==> config.mk <==
export PLATFORM = asap7
export DESIGN_NAME = tdm_demux_1x4
export DESIGN_NICKNAME = d
export VERILOG_FILES = /design/src/rtl/tdm_demux_1x4_pkg.sv /design/src/rtl/tdm_demux_1x4_slot_tracker.sv /design/src/rtl/tdm_demux_1x4.sv
export SDC_FILE = /design/constraint.sdc
export NUM_CORES = 1
export LEC_CHECK = 0
export BUFFER_PORTS_ARGS = -buffer_cell BUFx2_ASAP7_75t_R
export CORE_AREA = 1 1 8.7 8.9
export CORNER = BC
export CTS_CLUSTER_DIAMETER = 40
export DETAILED_ROUTE_END_ITERATION = 16
export DIE_AREA = 0 0 9.7 9.9
export PLACE_DENSITY = 0.75
export RECOVER_POWER = 50
export SYNTH_ARGS = -nofsm -noshare
export SYNTH_HDL_FRONTEND = slang
export SYNTH_SLANG_ARGS = --single-unit
==> constraint.sdc <==
# times in ps, capacitances in fF
create_clock -name clk -period 210 [get_ports clk]
set_clock_uncertainty 5 [all_clocks]
set_input_delay 42 -clock clk [delete_from_list [all_inputs] [get_ports clk]]
set_output_delay 42 -clock clk [all_outputs]
set_load 3 [all_outputs]
==> src/rtl/tdm_demux_1x4_pkg.sv <==
// Shared types and helpers for the 1-to-4 TDM demultiplexer.
package tdm_demux_1x4_pkg;

    localparam int NUM_LANES = 4;
    localparam int SLOT_W    = 2;

    // Framing state: HUNT waits for a frame_sync word, LOCKED tracks slots.
    typedef enum logic {
        HUNT   = 1'b0,
        LOCKED = 1'b1
    } state_e;

    typedef logic [SLOT_W-1:0] lane_idx_t;

    // One-hot lane mask for a lane index.
    function automatic logic [NUM_LANES-1:0] lane_onehot(input lane_idx_t idx);
        logic [NUM_LANES-1:0] mask;
        mask      = '0;
        mask[idx] = 1'b1;
        return mask;
    endfunction

endpackage

==> src/rtl/tdm_demux_1x4_slot_tracker.sv <==
// Framing state machine and slot counter: decides which lane (if any)
// receives the current word and raises the framing status pulses.
module tdm_demux_1x4_slot_tracker
    import tdm_demux_1x4_pkg::*;
(
    input  logic      clk,
    input  logic      rst_n,
    input  logic      din_valid_i,
    input  logic      frame_sync_i,
    input  logic      mode_auto_i,
    input  lane_idx_t sel_i,
    output lane_idx_t lane_idx_o,
    output logic      wr_en_o,
    output logic      frame_done_o,
    output logic      sync_err_o,
    output logic      locked_o
);

    state_e    state_q, state_d;
    lane_idx_t slot_q, slot_d;
    logic      mode_q;
    logic      frame_done_q, frame_done_d;
    logic      sync_err_q, sync_err_d;

    // Effective state/slot after a manual-to-auto switch has been applied.
    state_e    eff_state;
    lane_idx_t eff_slot;

    // Next-state, write decision and status pulses for the current word.
    always_comb begin
        // NOTE: every output of this block gets a default first; a path that
        // left one unassigned would infer a latch.
        state_d      = state_q;
        slot_d       = slot_q;
        frame_done_d = 1'b0;
        sync_err_d   = 1'b0;
        wr_en_o      = 1'b0;
        lane_idx_o   = slot_q;
        eff_state    = state_q;
        eff_slot     = slot_q;

        if (!mode_auto_i) begin
            // Manual: sel routes every valid word, framing is held idle.
            state_d    = HUNT;
            slot_d     = '0;
            wr_en_o    = din_valid_i;
            lane_idx_o = sel_i;
        end else begin
            // A fresh entry into auto mode starts hunting on this very word.
            if (!mode_q) begin
                eff_state = HUNT;
                eff_slot  = '0;
            end
            state_d = eff_state;
            slot_d  = eff_slot;

            if (din_valid_i) begin
                unique case (eff_state)
                    HUNT: begin
                        if (frame_sync_i) begin
                            wr_en_o    = 1'b1;
                            lane_idx_o = '0;
                            slot_d     = lane_idx_t'(1);
                            state_d    = LOCKED;
                        end
                    end
                    LOCKED: begin
                        if (frame_sync_i) begin
                            // Sync on slot 0 is normal; anywhere else it
                            // flags an early sync and restarts the frame.
                            wr_en_o    = 1'b1;
                            lane_idx_o = '0;
                            slot_d     = lane_idx_t'(1);
                            sync_err_d = (eff_slot != '0);
                        end else if (eff_slot == '0) begin
                            // Expected sync is missing: drop word, re-hunt.
                            sync_err_d = 1'b1;
                            state_d    = HUNT;
                            slot_d     = '0;
                        end else begin
                            wr_en_o      = 1'b1;
                            lane_idx_o   = eff_slot;
                            slot_d       = eff_slot + lane_idx_t'(1);
                            frame_done_d = (eff_slot == lane_idx_t'(NUM_LANES - 1));
                        end
                    end
                    default: ;
                endcase
            end
        end
    end

    // State, slot counter, mode history and registered status pulses.
    always_ff @(posedge clk or negedge rst_n) begin
        if (!rst_n) begin
            state_q      <= HUNT;
            slot_q       <= '0;
            mode_q       <= 1'b0;
            frame_done_q <= 1'b0;
            sync_err_q   <= 1'b0;
        end else begin
            // NOTE: registers use non-blocking assignments so every flop
            // samples pre-edge values regardless of statement order.
            state_q      <= state_d;
            slot_q       <= slot_d;
            mode_q       <= mode_auto_i;
            frame_done_q <= frame_done_d;
            sync_err_q   <= sync_err_d;
        end
    end

    assign frame_done_o = frame_done_q;
    assign sync_err_o   = sync_err_q;
    assign locked_o     = (state_q == LOCKED);

endmodule

==> src/rtl/tdm_demux_1x4.sv <==
// 1-to-4 TDM demultiplexer: routes a time-multiplexed word stream onto
// four registered output lanes, by sel (manual) or by frame slot (auto).
module tdm_demux_1x4
    import tdm_demux_1x4_pkg::*;
#(
    parameter int W = 8
) (
    input  logic                 clk,
    input  logic                 rst_n,
    input  logic [W-1:0]         din,
    input  logic                 din_valid,
    input  logic                 frame_sync,
    input  logic                 mode_auto,
    input  logic [1:0]           sel,
    output logic [NUM_LANES*W-1:0] dout,
    output logic [NUM_LANES-1:0] dout_valid,
    output logic                 frame_done,
    output logic                 sync_err,
    output logic                 locked
);

    lane_idx_t lane_idx;
    logic      wr_en;

    // Packed so that lane k lands on dout[k*W +: W].
    logic [NUM_LANES-1:0][W-1:0] lanes_q;
    logic [NUM_LANES-1:0]        dout_valid_q;

    tdm_demux_1x4_slot_tracker u_slot_tracker (
        .clk          (clk),
        .rst_n        (rst_n),
        .din_valid_i  (din_valid),
        .frame_sync_i (frame_sync),
        .mode_auto_i  (mode_auto),
        .sel_i        (sel),
        .lane_idx_o   (lane_idx),
        .wr_en_o      (wr_en),
        .frame_done_o (frame_done),
        .sync_err_o   (sync_err),
        .locked_o     (locked)
    );

    // Lane registers hold their word until rewritten; valid strobes pulse.
    always_ff @(posedge clk or negedge rst_n) begin
        if (!rst_n) begin
            // NOTE: the lane storage is reset because dout must read 0
            // after reset; it is only four words, not a RAM.
            lanes_q      <= '0;
            dout_valid_q <= '0;
        end else begin
            dout_valid_q <= wr_en ? lane_onehot(lane_idx) : '0;
            if (wr_en) begin
                lanes_q[lane_idx] <= din;
            end
        end
    end

    assign dout       = lanes_q;
    assign dout_valid = dout_valid_q;

endmodule

==> results.ini, run 1 <==
[outcome]
status=completed

[yosys]
synth_cell_type_count=22
ys_seq_area_share_pct=55.8
synth_area_leaders=DFFASRHQNx1 (56%), AND2x2 (8.9%), INVx1 (6.9%), AO21x1 (5.8%), AO21x2 (4.3%)
synth_area_per_cell_um2=0.145
synthCells=197
yosysTopAreaCell=DFFASRHQNx1
ys_ff_latch=42
synth_top_area_share_pct=55.8
yosysWarnings=1
synth_area_um2=28.5

[placed_design]
dp_slack_ps=4.17
routabilityCongestion=0.503
dp_hpwl_um=409
io_buffer_count=53

[timing]
rsz0062_at_grt=no
fin_tns_setup_ps=0
hold_viol_final=0
drv_slew=0
fin_crit_ps=198
fmax_mhz=5050
finalCritPeriodShare_pct=94.4
finalWorstSetupSlack_ps=11.9
setup_violations=0
max_slew_margin_pct=56.3
worstMarginPinSlew_ps=140

[drt]
vias=1964
drt_iter0_markers=20
first_pass_iters=2
wl_per_cell_um=1.51
wirelength_um=533
via_per_inst=5.56
drc=0
ant_nets=0

[clock_tree]
clkTransAtPathRegs_ps=27
clock_latency_ps=40
cts_sinks=42
htreeDepth=2
root_buffer=BUFx2
cts_made_buffers=5
cts_tree=done
holdBufCountCts=0
cts_max_path_buffers=2
cts_setup_buffers=0
post_cts_resize_count=0

[pwr]
power_density_nw_per_um2=21000
fin_total_pwr_uw=754
peakVddDrop_v=0.00372
leakage_nw=16.4

[die]
core_region_area_um2=58.0
dieArea_um2=96.0
dieWidth_um=9.70
initial_core_util_pct=49.2
die_h_um=9.90
rows=28
ioPinCount=54

[cells_and_area]
syn_to_final_growth_pct=25.8
fill_cells=342
diodes=0
layout-drive-gt1-share_pct=42.1
nNetsFinal=312
fin_util_pct=61.9

[setup_path]
required_ps=241
cp_slowest_cell=DFFASRHQNx1
critPathMaxFanout=6
cp_cell_sequence=OR2x2 > OR4x1 > AO221x1 > BUFx3 > AND2x2 > AO21x2
max_stage_delay_ps=46
crit_type=flip-flop to flip-flop
start_kind=flip-flop
endpoint_kind=flip-flop
cp.arrival_ps=229

[grt]
grt_max_degree=43
grt_pass1_wl_um=865
overflow=0
grtUsageTotal_pct=7.08
grt_pass1_vias=1774

[flow_run]
drv_cap=0

[min_path]
hold_class=input port to flip-flop

-- layout make-up --
class | count | area (um^2) | share of cell area, %
Tie cell | 42 | 1.84 | 5.12
Timing Repair Buffer | 60 | 4.46 | 12.4
Sequential cell | 42 | 15.9 | 44.4
Tap cell | 56 | 1.63 | 4.55
Multi-Input combinational cell | 97 | 9.23 | 25.7
Inverter | 49 | 2.27 | 6.34
Clock buffer | 7 | 0.510 | 1.42
-- power by group --
group | switching [mW] | total (mW) | internal (mW)
logic | 0.152 | 0.298 | 0.146
clock network | 0.0899 | 0.134 | 0.0444
registers | 0.0155 | 0.322 | 0.306
total | 0.257 | 0.754 | 0.497
-- flip-flops by register name (all words and copies together), names as in the netlist --
signal / count
dout: 32
u_slot_tracker.locked_o: 1
dout_valid: 4
u_slot_tracker.frame_done_o: 1
u_slot_tracker.mode_q: 1
u_slot_tracker.sync_err_o: 1
u_slot_tracker.slot_q: 2
-- Yosys cell counts --
library cell / count
NOR2x1: 3
AOI21x1: 2
INVx4: 1
BUFx3: 2
AND4x1: 3
TIEHIx1: 1
AO22x1: 2
AND3x1: 2
OA21x2: 5
NAND2x1: 6
AND2x2: 29
OR2x2: 6
DFFASRHQNx1: 42
INVx1: 45
OR3x1: 1
INVx3: 3
AO21x1: 19
AO21x2: 12
AO221x1: 2
BUFx6f: 6
OR4x1: 3
XNOR2x2: 2
-- layer usage --
layer | vias up | global-route usage, % | wire length, um
M1 | 752 | - | -
M2 | 1065 | 15.8 | 208
M3 | 111 | 13.5 | 253
M4 | 36 | 2.56 | 46
M5 | 0 | 3.08 | 26
M6 | 0 | 0 | 0
M7 | - | 0 | 0
-- critical path, delay by kind of cell (launching register included) --
family / cells / cell delay (ps)
compound gates: 2 / 54
buf+inv: 1 / 23
flops: 1 / 46
simple gates: 3 / 65
-- kinds of logic after synthesis --
logic type / count (synthesis) / share of synthesized area (%)
compound gates: 42 / 14.7
xor+xnor: 2 / 1.12
buf+inv: 57 / 11.7
flops: 42 / 55.8
other cells: 1 / 0.153
simple gates: 53 / 16.6
-- stage by stage --
step	std cells	instance area, um^2	hold slack [ps]
after floorplan	238	30.3	20.1
after global placement	346	35.4	44.2
after detailed placement	346	35.4	44.2
after CTS	353	35.9	2.65
after global routing	353	35.9	1.93
final	353	35.9	2.69
-- layout by cell type, fill, tap and decap left out, drive strengths merged, types with 2 or more instances in the layout --
cell type	Yosys	final
BUF	8	67
INV	49	49
DFFASRHQN	42	42
TIEHI	1	42
AO21	31	31
AND2	29	29
NAND2	6	6
OR2	6	6
OA21	5	5
OR4	3	3
NOR2	3	3
AND4	3	3
AOI21	2	2
AO221	2	2
AO22	2	2
AND3	2	2
XNOR2	2	2
-- final timing paths --
kind	slack [ps]	cells after the start	from	endpoint
setup reg to reg	12	6	u_slot_tracker.locked_o$_DFF_PN0_	dout[6]$_DFFE_PN0P_
setup / recovery	12	6	u_slot_tracker.locked_o$_DFF_PN0_	dout[6]$_DFFE_PN0P_
max in group asynchronous	152	1	rst_n	u_slot_tracker.mode_q$_DFF_PN0_
min in group asynchronous	17	1	rst_n	dout_valid[1]$_DFF_PN0_
hold / removal	3	1	mode_auto	u_slot_tracker.mode_q$_DFF_PN0_
hold reg to reg	45	2	dout[2]$_DFFE_PN0P_	dout[2]$_DFFE_PN0P_
No activity file was read; power rests on OpenSTA's default activity.
==> run 2, diff against run 1 <==
Settings changed: CORE_AREA 1 1 8.7 8.9 to 1 1 7.9 9.8, CTS_CLUSTER_DIAMETER 40 to 25, DIE_AREA 0 0 9.7 9.9 to 0 0 8.9 10.8, PLACE_DENSITY 0.75 to 0.74.
==> run 2 against run 1 <==
Sequential cell count unchanged. Combinational power about the same. Global-route usage up 0.33 points. Sequential share of layout area down 0.61 points. Design area is 1.4% higher. Power increased by 7.4%. Setup slack better by 1.0 ps. Sequential power about the same.
==> results.ini, run 2 (same netlist as run 1, synthesis figures left out) <==
[outcome]
status=completed

[min_path]
whs_path_depth=1
whs_endpoint=u_slot_tracker.mode_q$_DFF_PN0_
hold_class=input port to flip-flop
hold_start=mode_auto

[clock_tree]
cts_max_path_buffers=2
cts_made_buffers=5
clkTransAtPathRegs_ps=28
cts_setup_buffers=0
cts_tree=done
post_cts_resize_count=0
clock_latency_ps=40
cts_sinks=42
root_buffer=BUFx2
htreeDepth=2
holdBufCountCts=0

[timing]
rsz0062_at_grt=no
fmax_mhz=5070
fin_crit_ps=197
fin_tns_setup_ps=0
drv_slew=0
setup_violations=0
max_slew_margin_pct=57.4
finalCritPeriodShare_pct=93.9
finalWorstSetupSlack_ps=12.9
worstMarginPinSlew_ps=136
hold_viol_final=0

[grt]
grt_max_degree=43
grtUsageTotal_pct=7.41
overflow=0
grt_pass1_wl_um=882
grt_pass1_vias=1855

[setup_path]
max_stage_delay_ps=47
reg2reg_from=u_slot_tracker.mode_q$_DFF_PN0_
rr_endpoint=dout[8]$_DFFE_PN0P_
start_kind=flip-flop
worstRegToRegCells=5
cp_slowest_cell=DFFASRHQNx1
cp.arrival_ps=219
rrSetupSlack_ps=13
endpoint_kind=flip-flop
crit_type=flip-flop to flip-flop
critPathMaxFanout=9
cp.buffers_inverters=1
crit_family=compound AO/OA/AOI/OAI gates
cp-startpoint=u_slot_tracker.mode_q$_DFF_PN0_
required_ps=232
cp_cell_sequence=OR2x2 > OR4x1 > AO22x1 > INVx3 > AO21x1

[drt]
wl_per_cell_um=1.50
vias=1975
via_per_inst=5.47
wirelength_um=540
ant_nets=0
drc=0
drt_iter0_markers=30
first_pass_iters=4

[pwr]
power_density_nw_per_um2=22300
peakVddDrop_v=0.00459
leakage_nw=16.6

[die]
dieArea_um2=96.1
dieWidth_um=8.90
ioPinCount=54
rows=32
die_h_um=10.8
initial_core_util_pct=48.1
core_region_area_um2=59.3

[cells_and_area]
syn_to_final_growth_pct=27.5
diodes=0
final_common_cell=BUFx2
layout_common_cells=BUFx2 (59), INVx1 (45), DFFASRHQNx1 (42), TIEHIx1 (42), AND2x2 (29)
fill_cells=333
nNetsFinal=311
design_area_um2=36.4
largest_reg_flops=32
layout-drive-gt1-share_pct=42.1
fin_util_pct=61.4

[placed_design]
dp_hpwl_um=415
io_buffer_count=53
dpl_cell_area_um2=35.5
routabilityCongestion=0.508
dp_slack_ps=5.46

[flow_run]
drv_cap=0

## run 2: cell types whose count changed in the layout (fill, tap and decap cells not counted)
cell and delta:
BUFx12 +1, BUFx2 -2, BUFx3 -1, BUFx8 +1, INVx4 +1
## run 2: layout make-up
| type | count | area, um^2 | share of cell area [%] |
|---|---|---|---|
| flip-flops and latches | 42 | 15.9 | 43.8 |
| clock buffers | 7 | 0.773 | 2.13 |
| inverters | 49 | 2.27 | 6.26 |
| multi-input cells | 97 | 9.23 | 25.4 |
| clock inverters | 1 | 0.0875 | 0.241 |
| repair buffers | 59 | 4.37 | 12.0 |
| tie cells | 42 | 1.84 | 5.05 |
| well taps | 64 | 1.87 | 5.13 |
## run 2: worst max path at each step
stage	slack, ps	to	cells after the start
final	13	dout[8]$_DFFE_PN0P_	5
after global routing	6	dout[11]$_DFFE_PN0P_	5
after CTS	13	dout[8]$_DFFE_PN0P_	5
after detailed placement	5	dout[13]$_DFFE_PN0P_	6
after global placement	6	dout[13]$_DFFE_PN0P_	6
after floorplan	29	dout[2]$_DFFE_PN0P_	6
## run 2: layer usage
metal	part of all wire (%)	track usage (%)	wire (um)
M2	33	14.5	179
M3	50	15.6	268
M4	11	3.22	61
M5	5.7	3.01	31
M6	0	0	0
M7	0	0	0
## run 2: report_power, final
| group | leakage, nW | switching (mW) | internal, mW |
|---|---|---|---|
| Combinational | 11.3 | 0.152 | 0.146 |
| Clock | 0.663 | 0.0999 | 0.0891 |
| Sequential | 4.69 | 0.0161 | 0.306 |
| Total | 16.6 | 0.268 | 0.541 |
## run 2: per-stage QoR
| stage | std cells | hold slack (ps) | power, mW |
|---|---|---|---|
| after CTS | 361 | 1.33 | 0.813 |
| after global placement | 353 | 44.6 | 0.627 |
| after floorplan | 238 | 20.1 | 0.541 |
| after detailed placement | 353 | 44.1 | 0.629 |
| final | 361 | 1.96 | 0.809 |
| after global routing | 361 | 0.148 | 0.835 |
==> run 3, diff against run 2 <==
Settings changed: GPL_TIMING_DRIVEN set to 0.
==> run 3 against run 2 <==
Via count decreased by 3.3%. Global-route usage decreased by 0.33 points. Die area unchanged. Clock power about the same. Sequential cell count unchanged. Critical path depth increased by 1. Combinational power about the same. Largest cell class unchanged. Count of clock-buffer cells in the layout unchanged. First-iteration DRC count increased by 50%. Maximum frequency decreased by 0.91%. Sequential share of layout area decreased by 0.54 points.
==> results.ini, run 3 (same netlist as run 1, synthesis figures left out) <==
[timing]
rsz0062_at_grt=no
finalCritPeriodShare_pct=94.7
fmax_mhz=5030
setup_violations=0
fin_tns_setup_ps=0
hold_viol_final=0
max_slew_margin_pct=57.8
drv_slew=0
fin_crit_ps=199
worstMarginPinSlew_ps=135
holdWs_ps=6.99

[clock_tree]
cts_max_path_buffers=2
htreeDepth=2
clock_latency_ps=39
cts_made_buffers=5
clkTransAtPathRegs_ps=27
root_buffer=BUFx2
cts_tree=done
post_cts_resize_count=0
cts_sinks=42

[drt]
drc=0
wirelength_um=511
wl_per_cell_um=1.41
m4_length_um=51
drt_iter0_markers=45
first_pass_iters=2
vias=1910
wl_m2_um=175
m3_length_um=253
ant_nets=0
via_per_inst=5.28

[grt]
grt_max_degree=43
overflow=0
grt_pass1_wl_um=844
grtUsageTotal_pct=7.08
grt_pass1_vias=1822

[placed_design]
dp_hpwl_um=387
io_buffer_count=51
routabilityCongestion=0.526
dpl_cell_area_um2=35.9

[setup_path]
cp_cell_sequence=OR2x2 > OR4x1 > AO221x1 > BUFx6f > INVx3 > AO21x2
start_kind=flip-flop
crit_cells=6
cp_slowest_cell=DFFASRHQNx1
endpoint_kind=flip-flop
crit_type=flip-flop to flip-flop
critPathMaxFanout=9
crit_family=flip-flops
worstRegToRegCells=6
max_stage_delay_ps=54
required_ps=232
cp.arrival_ps=221
cp.buffers_inverters=2

[flow_run]
drv_cap=0

[die]
die_h_um=10.8
initial_core_util_pct=48.1
dieArea_um2=96.1
rows=32
core_region_area_um2=59.3
dieWidth_um=8.90
ioPinCount=54

[pwr]
leakage_nw=17.4
power_density_nw_per_um2=22000
peakVddDrop_v=0.00478

[min_path]
hold_class=input port to flip-flop
whs_path_depth=2

[cells_and_area]
largest_reg_flops=32
design_area_um2=36.8
nNetsFinal=312
diodes=0
syn_to_final_growth_pct=29.1
layout-drive-gt1-share_pct=42.3
final_common_cell=BUFx2
layout_common_cells=BUFx2 (58), INVx1 (45), DFFASRHQNx1 (42), TIEHIx1 (42), AND2x2 (29)
fin_util_pct=62.1

[outcome]
status=completed

-- run 3: cell types whose count changed in the layout (fill, tap and decap cells not counted), sizes merged --
| cell | previous run | this run |
|---|---|---|
| BUF | 66 | 67 |
-- run 3: layer usage --
metal  global-route usage [%]  share of wire, %
M7                          0                 0
M6                          0                 0
M5                       2.92               5.7
M4                       3.13                10
M3                       14.8                50
M2                       13.9                34
-- run 3: worst paths after layout --
| check | from | endpoint | slack (ps) |
|---|---|---|---|
| setup / recovery | u_slot_tracker.locked_o$_DFF_PN0_ | dout[5]$_DFFE_PN0P_ | 11 |
| min in group asynchronous | rst_n | dout_valid[2]$_DFF_PN0_ | 17 |
| setup reg to reg | u_slot_tracker.locked_o$_DFF_PN0_ | dout[5]$_DFFE_PN0P_ | 11 |
| hold reg to reg | dout[28]$_DFFE_PN0P_ | dout[28]$_DFFE_PN0P_ | 45 |
| hold / removal | mode_auto | u_slot_tracker.mode_q$_DFF_PN0_ | 7 |
| max in group asynchronous | rst_n | u_slot_tracker.locked_o$_DFF_PN0_ | 152 |
-- run 3: what timing repair did --
action | in CTS | in global routing
hold buffers | 1 | 0
endpoints found under the hold margin | 1 | 0
setup buffers | 0 | 0
-- run 3: cell type report --
type                       count  area [um^2]
buffer                         8         1.04
clock buffer                   7        0.773
clock inverter                 1       0.0875
fill                         353         22.4
inverter                      49         2.27
multi-input combinational     97         9.23
sequential                    42         15.9
tap                           64         1.87
tie                           42         1.84
timing repair buffer          52         3.79
-- run 3: where the power goes --
group          switching, mW  total, mW  internal [mW]  leakage, nW
Combinational          0.150      0.298          0.148         12.1
Clock                 0.0995      0.189         0.0891        0.663
Sequential            0.0164      0.323          0.306         4.69
-- run 3: metrics by stage --
step / setup slack, ps / instances / total power, mW
2_1_floorplan: 29.0 / 238 / 0.541
3_3_place_gp: 11.8 / 353 / 0.627
3_5_place_dp: 11.4 / 353 / 0.630
4_1_cts: 12.0 / 362 / 0.814
5_1_grt: 6.14 / 362 / 0.837
6_report: 11.1 / 362 / 0.810
